### config.mk
export PLATFORM = asap7
export DESIGN_NAME = instr_mem_loader
export DESIGN_NICKNAME = d
export VERILOG_FILES = /design/src/rtl/instr_mem_loader.sv
export SDC_FILE = /design/constraint.sdc
export NUM_CORES = 1
export LEC_CHECK = 0
export ABC_CLOCK_PERIOD_IN_PS = 350
export BUFFER_PORTS_ARGS = -buffer_cell BUFx2_ASAP7_75t_R
export CORE_MARGIN = 1
export CORE_UTILIZATION = 49
export CORNER = TC
export CTS_CLUSTER_DIAMETER = 15
export DETAILED_ROUTE_END_ITERATION = 10
export PLACE_DENSITY = 0.79
export SYNTH_ARGS = -nofsm -noshare
export SYNTH_HDL_FRONTEND = slang
export SYNTH_SLANG_ARGS = --single-unit
### constraint.sdc
# times in ps, capacitances in fF
create_clock -name Clk -period 350 [get_ports Clk]
set_clock_uncertainty 20 [all_clocks]
set_input_delay 0 -clock Clk [delete_from_list [all_inputs] [get_ports Clk]]
set_output_delay 0 -clock Clk [all_outputs]
set_load 1 [all_outputs]
### src/rtl/instr_mem_loader.sv
`default_nettype none
// ============================================================================
// Module   : instr_mem_loader
// Purpose  : Writer side of the byte-addressed instruction memory. Accepts
//            32-bit words on a valid/ready stream and writes each as four
//            big-endian bytes (MSB at the lowest address). hold_pipeline
//            stalls fetch while a load is in progress.
// Options  : LOADER_CHECKSUM_EN - when defined, checksum carries the 32-bit
//            wrapping sum of the words accepted in the current load;
//            otherwise checksum is tied to zero.
// Revision : 1.0 - initial release
// ============================================================================
module instr_mem_loader #(
  parameter int ADDR_W = 8,
  parameter int CNT_W  = 7
) (
  input  logic              Clk,
  input  logic              Reset_n,
  input  logic              start,
  input  logic [ADDR_W-1:0] base_addr,
  input  logic [CNT_W-1:0]  word_count,
  input  logic              in_valid,
  input  logic [31:0]       in_word,
  output logic              in_ready,
  output logic              mem_we,
  output logic [ADDR_W-1:0] mem_addr,
  output logic [7:0]        mem_wdata,
  output logic              busy,
  output logic              hold_pipeline,
  output logic              done,
  output logic              err,
  output logic [CNT_W-1:0]  words_loaded,
  output logic [31:0]       checksum
);

  localparam logic [2:0] S_IDLE   = 3'd0;
  localparam logic [2:0] S_WAIT   = 3'd1;
  localparam logic [2:0] S_WR0    = 3'd2;
  localparam logic [2:0] S_WR1    = 3'd3;
  localparam logic [2:0] S_WR2    = 3'd4;
  localparam logic [2:0] S_WR3    = 3'd5;
  localparam logic [2:0] S_FINISH = 3'd6;

  // Memory holds 2^ADDR_W bytes, i.e. 2^(ADDR_W-2) words at most per load.
  localparam int MAX_WORDS = 1 << (ADDR_W - 2);

  logic [2:0]        state;
  logic [ADDR_W-1:0] addr_reg;
  logic [CNT_W-1:0]  remaining;
  logic [31:0]       word_reg;
  logic              busy_reg;
  logic              err_reg;
  logic [CNT_W-1:0]  loaded_reg;

  logic request_legal;
  logic start_ok;
  logic handshake;

  assign request_legal = (int'(word_count) <= MAX_WORDS) && (base_addr[1:0] == 2'b00);
  assign start_ok      = (state == S_IDLE) && start && request_legal;
  assign in_ready      = (state == S_WAIT);
  assign handshake     = in_valid && in_ready;
  assign done          = (state == S_FINISH);
  assign busy          = busy_reg;
  assign hold_pipeline = busy_reg;
  assign err           = err_reg;
  assign words_loaded  = loaded_reg;

  // Byte-write port: address/data forced to zero whenever no write is issued.
  always_comb begin
    mem_we    = 1'b0;
    mem_addr  = '0;
    mem_wdata = 8'h00;
    case (state)
      S_WR0: begin
        mem_we    = 1'b1;
        mem_addr  = addr_reg;
        mem_wdata = word_reg[31:24];
      end
      S_WR1: begin
        mem_we    = 1'b1;
        mem_addr  = addr_reg + ADDR_W'(1);
        mem_wdata = word_reg[23:16];
      end
      S_WR2: begin
        mem_we    = 1'b1;
        mem_addr  = addr_reg + ADDR_W'(2);
        mem_wdata = word_reg[15:8];
      end
      S_WR3: begin
        mem_we    = 1'b1;
        mem_addr  = addr_reg + ADDR_W'(3);
        mem_wdata = word_reg[7:0];
      end
      default: ;
    endcase
  end

  // Load sequencer: request check, word capture, byte serialisation, completion.
  always_ff @(posedge Clk or negedge Reset_n) begin
    if (!Reset_n) begin
      state      <= S_IDLE;
      addr_reg   <= '0;
      remaining  <= '0;
      word_reg   <= 32'h0;
      busy_reg   <= 1'b0;
      err_reg    <= 1'b0;
      loaded_reg <= '0;
    end else begin
      err_reg <= 1'b0;
      case (state)
        S_IDLE: begin
          if (start) begin
            if (request_legal) begin
              addr_reg   <= base_addr;
              remaining  <= word_count;
              loaded_reg <= '0;
              busy_reg   <= 1'b1;
              state      <= (word_count != '0) ? S_WAIT : S_FINISH;
            end else begin
              err_reg <= 1'b1;
            end
          end
        end
        S_WAIT: begin
          if (handshake) begin
            word_reg <= in_word;
            state    <= S_WR0;
          end
        end
        S_WR0: state <= S_WR1;
        S_WR1: state <= S_WR2;
        S_WR2: state <= S_WR3;
        S_WR3: begin
          // Address wraps naturally at the top of the byte space.
          addr_reg   <= addr_reg + ADDR_W'(4);
          remaining  <= remaining - CNT_W'(1);
          loaded_reg <= loaded_reg + CNT_W'(1);
          state      <= (remaining == CNT_W'(1)) ? S_FINISH : S_WAIT;
        end
        S_FINISH: begin
          busy_reg <= 1'b0;
          state    <= S_IDLE;
        end
        default: begin
          busy_reg <= 1'b0;
          state    <= S_IDLE;
        end
      endcase
    end
  end

`ifdef LOADER_CHECKSUM_EN
  logic [31:0] sum_reg;

  // Running sum of accepted words; held after done until the next accepted start.
  always_ff @(posedge Clk or negedge Reset_n) begin
    if (!Reset_n) begin
      sum_reg <= 32'h0;
    end else if (start_ok) begin
      sum_reg <= 32'h0;
    end else if (handshake) begin
      sum_reg <= sum_reg + in_word;
    end
  end

  assign checksum = sum_reg;
`else
  assign checksum = 32'h0;
  logic unused_start_ok;
  assign unused_start_ok = start_ok;
`endif

endmodule
`default_nettype wire

==> results.py, run 1 <==
metrics = {
    "run_status": {
        "outcome": "complete, but fails checks",
        "violations": "setup timing",
    },
    "die": {
        "rows": 38,
        "die-height_um": 12.4,
        "die_area_sq_um": 153,
        "core_area_sq_um": 106,
        "io_pins": 112,
        "start_util_pct": 49.9,
        "fp.dieW_um": 12.4,
    },
    "power": {
        "p_clk_share_pct": 12.0,
        "vdd_drop_max_mv": 5.45,
        "leakagePower_nw": 62.1,
        "comb_power_share_pct": 53.3,
        "switching_power_w": 0.000421,
        "p_int_w": 0.000679,
        "power_density_mw_per_mm2": 13900,
        "switching_share_pct": 38.3,
        "p_seq_share_pct": 34.7,
        "power_w": 0.00110,
    },
    "synthesis": {
        "synth-seq-area-share_pct": 42.3,
        "synth_area_sq_um": 52.8,
        "yosysUniqueCellTypes": 36,
        "syn-instance-count": 399,
        "synth_top_flop_cell": "DFFASRHQNx1",
        "synth_warnings": 1,
        "avgSynthCellArea_sq_um": 0.132,
        "synth-seq-cells": 59,
        "async_flop_share_pct": 100,
    },
    "clock_network": {
        "cts_tree": "done",
        "cts-buffers-inserted": 9,
        "cts.sinks": 59,
        "htreeDepth": 3,
        "clockBufferDepth": 2,
        "clkTransAtPathRegs_ps": 35,
        "clock_latency_ps": 64,
        "root_buffer": "BUFx2",
    },
    "setup_path": {
        "crit_family": "flip-flops",
        "slowest_delay_ps": 80,
        "crit_type": "reg -> out",
        "r2r_end": "word_reg[17]$_DFFE_PN0P_",
        "critPathMaxFanout": 4,
        "startpoint_type": "register",
        "critPathSlowestCell": "DFFASRHQNx1",
        "path_buf_inv": 4,
        "r2r_start": "state[0]$_DFFE_PN0P_",
        "cp_data_arrival_time_ps": 362,
        "endpoint_kind": "primary output",
        "rrSetupSlack_ps": 6,
        "ff2ff_path_depth": 7,
        "cp.required_ps": 330,
        "crit_chain": "INVx5 > AND3x4 > INVx4 > FAx1 > BUFx3 > NAND2x2 > OA21x2 > OA21x2 > OR3x1 > BUFx3",
    },
    "finish": {
        "multiInputGateArea_sq_um": 24.2,
        "num-nets-final": 801,
        "fillCellCount": 502,
        "drive_gt1_share_pct": 50.7,
        "diodes": 0,
        "syn_to_final_growth_pct": 49.8,
        "finish.utilization_pct": 74.8,
        "regArea_sq_um": 22.4,
        "largest_reg_flops": 32,
    },
    "timing": {
        "tightest_slew_ps": 159,
        "hold_viol": 0,
        "max_freq_mhz": 2620,
        "rsz0062_at_grt": "true",
        "period_share_pct": 109,
        "worst_slack_ps": -31.6,
        "max_slew_margin_pct": 50.5,
        "maxSlewViolCount": 0,
        "holdWs_ps": 4.74,
        "setup_viol_count_final": 6,
        "min_period_ps": 382,
    },
    "route": {
        "vias": 5317,
        "m2Wirelength_um": 448,
        "dr_wl_m3_um": 795,
        "firstDrtPassIters": 4,
        "viasPerCell": 6.41,
        "drc_errors": 0,
        "wl_m4_um": 201,
        "drt-wirelength-per-cell_um": 1.82,
        "ant_nets": 0,
        "finalWirelength_um": 1510,
        "drtIter0Drc": 129,
    },
    "flow_run": {
        "cap_violations": 0,
    },
    "global_routing": {
        "first_global_vias": 4551,
        "grt_max_degree": 60,
        "track_usage_pct": 10.7,
        "globalRouteOverflowTotal": 0,
        "grt_pass1_wl_um": 2120,
    },
    "min_path": {
        "hold_depth": 6,
        "holdPathEnd": "remaining[2]$_DFFE_PN0P_",
        "min-delay-start": "word_count[2]",
        "hold_class": "in -> reg",
    },
    "place": {
        "post-place-ws_ps": 30.2,
        "io_buffers": 79,
        "place_congestion": 0.579,
        "place_hpwl_um": 857,
    },
}
[power by group through the flow]
stage                     Clock, W  Combinational, W  Sequential (W)
after floorplan                  0          0.000374        0.000377
after global placement           0          0.000439        0.000386
after detailed placement         0          0.000445        0.000389
after CTS                 0.000132          0.000545        0.000380
after global routing      0.000140          0.000609        0.000386
final                     0.000132          0.000586        0.000382
[cells in the final DEF (no fill, tap or decap), types with 3 or more instances in the layout]
cell	synthesis	routed
OR4x1	5	5
BUFx2	46	290
NAND2x1	17	15
OAI21x1	4	4
NOR2x1	20	20
OR2x2	6	6
AND2x2	11	11
AOI21x1	8	8
BUFx3	8	26
TIELOx1	1	32
OA33x2	3	3
AOI211x1	3	3
TIEHIx1	1	59
INVx1	46	44
AND4x1	5	5
DFFASRHQNx1	59	59
AO221x1	9	9
OAI22x1	12	12
AO21x1	50	50
OA211x2	6	6
OA21x2	14	14
AND3x1	30	27
OR3x1	16	15
[Yosys cell counts, types with 9 or more instances]
| library cell | count | share of area (%) |
|---|---|---|
| AND2x2 | 11 | 1.8 |
| AND3x1 | 30 | 5.0 |
| AO21x1 | 50 | 8.3 |
| AO221x1 | 9 | 2.5 |
| BUFx2 | 46 | 6.3 |
| DFFASRHQNx1 | 59 | 42 |
| INVx1 | 46 | 3.8 |
| NAND2x1 | 17 | 2.8 |
| NOR2x1 | 20 | 3.3 |
| OA21x2 | 14 | 2.7 |
| OAI22x1 | 12 | 3.3 |
| OR3x1 | 16 | 2.6 |
[routing by layer]
| layer | global-route usage (%) | share of wire [%] | vias to the layer above |
|---|---|---|---|
| M1 | - | - | 1950 |
| M2 | 22.5 | 30 | 2781 |
| M3 | 22.6 | 53 | 503 |
| M4 | 3.39 | 13 | 79 |
| M5 | 3.78 | 4.0 | 2 |
| M6 | 0 | 0 | 2 |
| M7 | 0 | 0.13 | - |
[per-stage QoR]
step	cell area, sq um	instances	TNS, ps
after floorplan	57.1	488	-15.2
after global placement	61.8	602	0
after detailed placement	61.8	602	0
after CTS	73.2	751	-115
after global routing	79.1	830	-207
final	79.1	830	-135
[layout make-up]
type	instances	area share [%]
Clock buffer	13	1.49
Clock inverter	3	0.313
Inverter	47	2.75
Multi-Input combinational cell	235	30.6
Sequential cell	59	28.3
Tap cell	76	2.80
Tie cell	91	5.03
Timing Repair Buffer	306	28.8
[worst max-delay path by stage]
stage | depth (start not counted) | start | endpoint | slack, ps
after detailed placement | 9 | state[0]$_DFFE_PN0P_ | mem_addr[6] | 30
after floorplan | 10 | state[2]$_DFFE_PN0P_ | mem_addr[6] | -15
after CTS | 10 | state[0]$_DFFE_PN0P_ | mem_addr[5] | -31
after global placement | 9 | state[0]$_DFFE_PN0P_ | mem_addr[6] | 34
after global routing | 10 | state[0]$_DFFE_PN0P_ | mem_addr[5] | -41
final | 10 | state[0]$_DFFE_PN0P_ | mem_addr[5] | -32
[timing repair]
item / in CTS / in global routing
hold buffers: 128 / 78
setup endpoints to repair: 9 / 14
pin swaps: 6 / 4
setup buffers: 5 / 1
endpoints found under the hold margin: 108 / 90
resized for setup: 7 / 6
[cells by family (layout without fill, tap and decap cells)]
logic type / count (synthesis) / after routing / synth area share [%]
AOI/OAI and AO/OA: 117 / 117 / 24.6
xor gates and xnor gates: 4 / 4 / 1.21
adders and majority gates: 1 / 1 / 0.386
buffers and inverters: 103 / 369 / 12.2
DFF: 59 / 59 / 42.3
other: 2 / 91 / 0.166
and+or+nand+nor: 113 / 113 / 19.1
[tightest hold or removal path: cells and delay by family]
kind / cells / cell delay, ps
buffers and inverters: 5 / 85
AOI/OAI and AO/OA: 1 / 20
Power figures use the tool's default switching activity.
==> run 2: changes to the inputs <==
- ABC_CLOCK_PERIOD_IN_PS: 350 -> 360
- CORE_UTILIZATION: 49 -> 54
- PLACE_DENSITY: 0.79 -> 0.82
- clock period: 350 -> 360 ps (I/O delays scaled with it)
==> results.py, run 2 (same netlist as run 1, synthesis figures left out) <==
metrics = {
    "run_status": {
        "outcome": "complete, but fails checks",
        "violations": "setup timing",
    },
    "timing": {
        "period_share_pct": 106,
        "max_slew_margin_pct": 36.5,
        "tightest_slew_ps": 203,
        "worst_slack_ps": -22.3,
        "hold_viol": 0,
        "setup_viol_count_final": 6,
        "maxSlewViolCount": 0,
        "max_freq_mhz": 2620,
        "rsz0062_at_grt": "true",
        "min_period_ps": 382,
    },
    "route": {
        "wl_m4_um": 232,
        "dr_wl_m3_um": 841,
        "drtIter0Drc": 137,
        "finalWirelength_um": 1570,
        "ant_nets": 0,
        "firstDrtPassIters": 4,
        "m2Wirelength_um": 437,
        "drt-wirelength-per-cell_um": 1.90,
        "vias": 5343,
        "drc_errors": 0,
        "viasPerCell": 6.48,
    },
    "setup_path": {
        "ff2ff_path_depth": 7,
        "endpoint_kind": "primary output",
        "crit_family": "flip-flops",
        "cp_data_arrival_time_ps": 362,
        "critPathSlowestCell": "DFFASRHQNx1",
        "startpoint_type": "register",
        "critPathMaxFanout": 3,
        "crit_chain": "INVx5 > AND3x4 > INVx3 > FAx1 > BUFx3 > NAND2x2 > OA21x2 > OA21x2 > OR3x1 > BUFx3",
        "cp.required_ps": 340,
        "slowest_delay_ps": 80,
        "cp.depth": 10,
        "crit_type": "reg -> out",
        "path_buf_inv": 4,
    },
    "power": {
        "power_density_mw_per_mm2": 13700,
        "comb_power_share_pct": 51.7,
        "p_clk_share_pct": 13.8,
        "switching_share_pct": 38.2,
        "p_int_w": 0.000671,
        "p_seq_share_pct": 34.6,
        "switching_power_w": 0.000415,
        "leakagePower_nw": 62.4,
        "vdd_drop_max_mv": 5.55,
        "power_w": 0.00109,
    },
    "finish": {
        "layout_commonest_cell": "BUFx2",
        "syn_to_final_growth_pct": 50.1,
        "fillCellCount": 375,
        "largest_reg_flops": 32,
        "diodes": 0,
        "drive_gt1_share_pct": 50.3,
        "finish.utilization_pct": 83.0,
        "mostFrequentLayoutCells": "289 x BUFx2, 59 x DFFASRHQNx1, 59 x TIEHIx1",
        "num-nets-final": 800,
    },
    "global_routing": {
        "globalRouteOverflowTotal": 0,
        "grt_max_degree": 60,
        "first_global_vias": 4605,
        "track_usage_pct": 12.0,
        "grt_pass1_wl_um": 2160,
    },
    "clock_network": {
        "clockBufferDepth": 2,
        "htreeDepth": 3,
        "cts.sinks": 59,
        "cts_tree": "done",
        "clkTransAtPathRegs_ps": 32,
        "cts-buffers-inserted": 9,
        "clock_latency_ps": 63,
        "root_buffer": "BUFx2",
    },
    "die": {
        "die_area_sq_um": 141,
        "core_area_sq_um": 95.5,
        "start_util_pct": 55.3,
        "fp.dieW_um": 11.9,
        "die-height_um": 11.9,
        "rows": 36,
        "io_pins": 112,
    },
    "min_path": {
        "hold_depth": 7,
        "hold_class": "in -> reg",
    },
    "place": {
        "place_congestion": 0.587,
        "io_buffers": 79,
        "place_hpwl_um": 840,
        "post-place-ws_ps": 22.8,
    },
    "flow_run": {
        "cap_violations": 0,
    },
}
==> run 2: cell types whose count changed in the layout (fill, tap and decap cells not counted), sizes merged <==
cell / delta
INV: -1
==> run 2: final timing paths <==
path | slack, ps | to | start
min in group asynchronous | 14 | word_reg[17]$_DFFE_PN0P_ | Reset_n
max in group asynchronous | 229 | word_reg[10]$_DFFE_PN0P_ | Reset_n
worst min register to register | 37 | busy$_DFFE_PN0P_ | busy$_DFFE_PN0P_
worst max register to register | 2 | word_reg[31]$_DFFE_PN0P_ | state[0]$_DFFE_PN0P_
worst max-delay path | -22 | mem_addr[5] | state[0]$_DFFE_PN0P_
worst min-delay path | 2 | addr_reg[5]$_DFFE_PN0P_ | base_addr[5]
==> run 2: final cells by class <==
class,instances,area [sq um],share of cell area [%]
clock inverters,2,0.160,0.202
multi-input cells,235,24.3,30.7
flip-flops and latches,59,22.4,28.2
inverters,47,2.16,2.72
tie cells,91,3.98,5.02
well taps,72,2.10,2.65
clock buffers,14,1.52,1.91
repair buffers,305,22.7,28.6
==> run 2: power by group through the flow <==
stage / sequential, W / combinational, W / clock [W]
6_report: 0.000376 / 0.000561 / 0.000149
5_1_grt: 0.000380 / 0.000582 / 0.000154
4_1_cts: 0.000371 / 0.000522 / 0.000148
3_5_place_dp: 0.000379 / 0.000421 / 0
3_3_place_gp: 0.000377 / 0.000417 / 0
2_1_floorplan: 0.000366 / 0.000363 / 0
==> run 2: what timing repair did <==
item,4_1_cts,5_1_grt
pin swaps,7,4
endpoints found under the hold margin,108,88
resized for setup,6,5
hold buffers,128,78
setup buffers,11,1
setup endpoints to repair,7,9
==> run 2: through the flow <==
step	std cells	hold slack, ps	TNS [ps]	instance area, sq um
floorplan	488	-41.2	-5.20	57.1
global placement	592	4.59	0	61.2
detailed placement	592	4.86	0	61.2
CTS	747	-49.1	-53.5	73.4
global route	825	0.691	-152	79.3
finish	825	1.96	-81.8	79.3
==> run 2: metal layers <==
layer / track usage (%) / part of all wire [%] / vias up
M7: 0 / 0 / -
M6: 0 / 0 / 0
M5: 3.41 / 3.6 / 0
M4: 4.37 / 15 / 74
M3: 25.5 / 54 / 562
M2: 25.4 / 28 / 2759
M1: - / - / 1948
==> run 2: worst min-delay path, stage by stage <==
cell and delay, ps:
BUFx2 15, BUFx2 17, BUFx2 18, OAI22x1 11, BUFx2 19, AOI21x1 7, BUFx2 17
==> run 3: changes to the inputs <==
- CORE_MARGIN: 1 -> 3
- GPL_TIMING_DRIVEN: unset -> 0
==> results.py, run 3 (same netlist as run 1, synthesis figures left out) <==
metrics = {
    "run_status": {
        "outcome": "complete, but fails checks",
        "violations": "setup timing",
    },
    "route": {
        "drtIter0Drc": 143,
        "wl_m4_um": 387,
        "drc_errors": 0,
        "viasPerCell": 6.67,
        "drt-wirelength-per-cell_um": 2.33,
        "ant_nets": 0,
        "dr_wl_m3_um": 999,
        "finalWirelength_um": 2030,
        "vias": 5789,
        "m2Wirelength_um": 538,
        "firstDrtPassIters": 4,
    },
    "clock_network": {
        "clock_latency_ps": 65,
        "root_buffer": "BUFx2",
        "cts-buffers-inserted": 9,
        "clockBufferDepth": 2,
        "htreeDepth": 3,
        "cts.sinks": 59,
        "cts_tree": "done",
        "clkTransAtPathRegs_ps": 31,
    },
    "setup_path": {
        "endpoint_kind": "primary output",
        "startpoint_type": "register",
        "slowest_delay_ps": 66,
        "crit_type": "reg -> out",
        "crit_chain": "BUFx6f > INVx6 > AND3x4 > INVx4 > FAx1 > BUFx3 > NAND2x2 > OA21x2 > OA21x2 > OR3x1 > BUFx3",
        "critPathSlowestCell": "DFFASRHQNx1",
        "cp_data_arrival_time_ps": 370,
        "cp.required_ps": 340,
        "critPathMaxFanout": 3,
    },
    "die": {
        "die_area_sq_um": 252,
        "core_area_sq_um": 92.9,
        "io_pins": 112,
        "fp.dieW_um": 15.9,
        "rows": 35,
        "die-height_um": 15.9,
        "start_util_pct": 56.9,
    },
    "global_routing": {
        "first_global_vias": 4753,
        "grt_max_degree": 60,
        "globalRouteOverflowTotal": 0,
        "grt_pass1_wl_um": 2530,
        "track_usage_pct": 7.92,
    },
    "power": {
        "p_clk_share_pct": 11.9,
        "switching_share_pct": 38.8,
        "power_density_mw_per_mm2": 13800,
        "p_seq_share_pct": 33.0,
        "p_int_w": 0.000693,
        "switching_power_w": 0.000440,
        "leakagePower_nw": 68.4,
        "comb_power_share_pct": 55.0,
        "vdd_drop_max_mv": 4.42,
    },
    "timing": {
        "holdWs_ps": 2.65,
        "min_period_ps": 390,
        "worst_slack_ps": -30.3,
        "max_slew_margin_pct": 51.8,
        "tightest_slew_ps": 154,
        "setup_viol_count_final": 13,
        "max_freq_mhz": 2560,
        "hold_viol": 0,
        "rsz0062_at_grt": "true",
        "maxSlewViolCount": 0,
        "period_share_pct": 108,
    },
    "place": {
        "place_hpwl_um": 1110,
        "post-place-ws_ps": -54.2,
        "dp_cells": 636,
        "place_area_sq_um": 64.9,
        "io_buffers": 78,
        "place_congestion": 0.558,
    },
    "finish": {
        "final_cells": 868,
        "syn_to_final_growth_pct": 56.0,
        "layout_commonest_cell": "BUFx2",
        "largest_reg_flops": 32,
        "stdcell_area_sq_um": 82.4,
        "drive_gt1_share_pct": 53.0,
        "diodes": 0,
        "mostFrequentLayoutCells": "329 x BUFx2, 59 x DFFASRHQNx1, 59 x TIEHIx1",
        "num-nets-final": 846,
        "fillCellCount": 335,
    },
    "min_path": {
        "hold_class": "in -> reg",
    },
    "flow_run": {
        "cap_violations": 0,
    },
}
[run 3: cell count changes in the layout (fill, tap and decap cells not counted), moves of 2 or more]
cell,delta
BUFx6f,+2
BUFx10,-2
BUFx3,+5
BUFx2,+40
[run 3: layout make-up]
class | count | area (sq um) | area share (%)
Sequential cell | 59 | 22.4 | 27.1
Clock buffer | 14 | 1.36 | 1.65
Tie cell | 91 | 3.98 | 4.83
Clock inverter | 1 | 0.0729 | 0.0884
Inverter | 47 | 2.19 | 2.65
Timing Repair Buffer | 298 | 22.1 | 26.8
Multi-Input combinational cell | 235 | 24.2 | 29.3
Buffer | 53 | 4.17 | 5.06
Tap cell | 70 | 2.04 | 2.48
[run 3: per-layer routing]
layer  share of wire [%]  vias to the layer above  global-route usage [%]
M3                    49                      711                    16.5
M7                     0                        -                       0
M4                    19                       92                    4.48
M2                    27                     2947                    15.3
M6                     0                        0                       0
M5                   4.9                        0                    2.22
M1                     -                     2039                       -
[run 3: power groups by stage]
stage	combinational (W)	sequential, W	clock [W]
6_report	0.000623	0.000375	0.000135
3_5_place_dp	0.000454	0.000375	0
4_1_cts	0.000580	0.000368	0.000130
2_1_floorplan	0.000363	0.000366	0
5_1_grt	0.000645	0.000378	0.000140
3_3_place_gp	0.000448	0.000373	0
[run 3: repair_timing]
action | 4_1_cts | 5_1_grt
hold endpoints to repair | 108 | 95
pin swaps | 7 | 3
setup endpoints to repair | 12 | 22
setup buffers | 17 | 1
gates resized for setup | 12 | 1
hold buffers | 137 | 65
gates cloned | 0 | 0
[run 3: worst max-delay path: cells and delay by family (launching register included)]
family | cells | cell delay [ps]
buffers and inverters | 5 | 92
AND/OR/NAND/NOR | 3 | 67
AO/OA/AOI/OAI | 2 | 51
flip-flops | 1 | 66
adder cells (fa/ha/maj) | 1 | 28
[run 3: final timing paths]
path | start | end | slack, ps | depth (start not counted)
min | in_word[7] | word_reg[7]$_DFFE_PN0P_ | 3 | 6
max in group asynchronous | Reset_n | err$_DFF_PN0_ | 261 | 6
max | state[0]$_DFFE_PN0P_ | mem_addr[5] | -30 | 11
max reg2reg | state[0]$_DFFE_PN0P_ | word_reg[13]$_DFFE_PN0P_ | -3 | 11
min reg2reg | busy$_DFFE_PN0P_ | busy$_DFFE_PN0P_ | 39 | 1
min in group asynchronous | Reset_n | word_reg[9]$_DFFE_PN0P_ | 11 | 6
[run 3: metrics by stage]
| step | util [%] | TNS, ps | total power, W |
|---|---|---|---|
| 5_1_grt | 88.7 | -294 | 0.00116 |
| 3_3_place_gp | 69.8 | -129 | 0.000821 |
| 2_1_floorplan | - | -5.20 | 0.000730 |
| 6_report | 88.7 | -170 | 0.00113 |
| 4_1_cts | 83.9 | -211 | 0.00108 |
| 3_5_place_dp | 69.8 | -139 | 0.000829 |
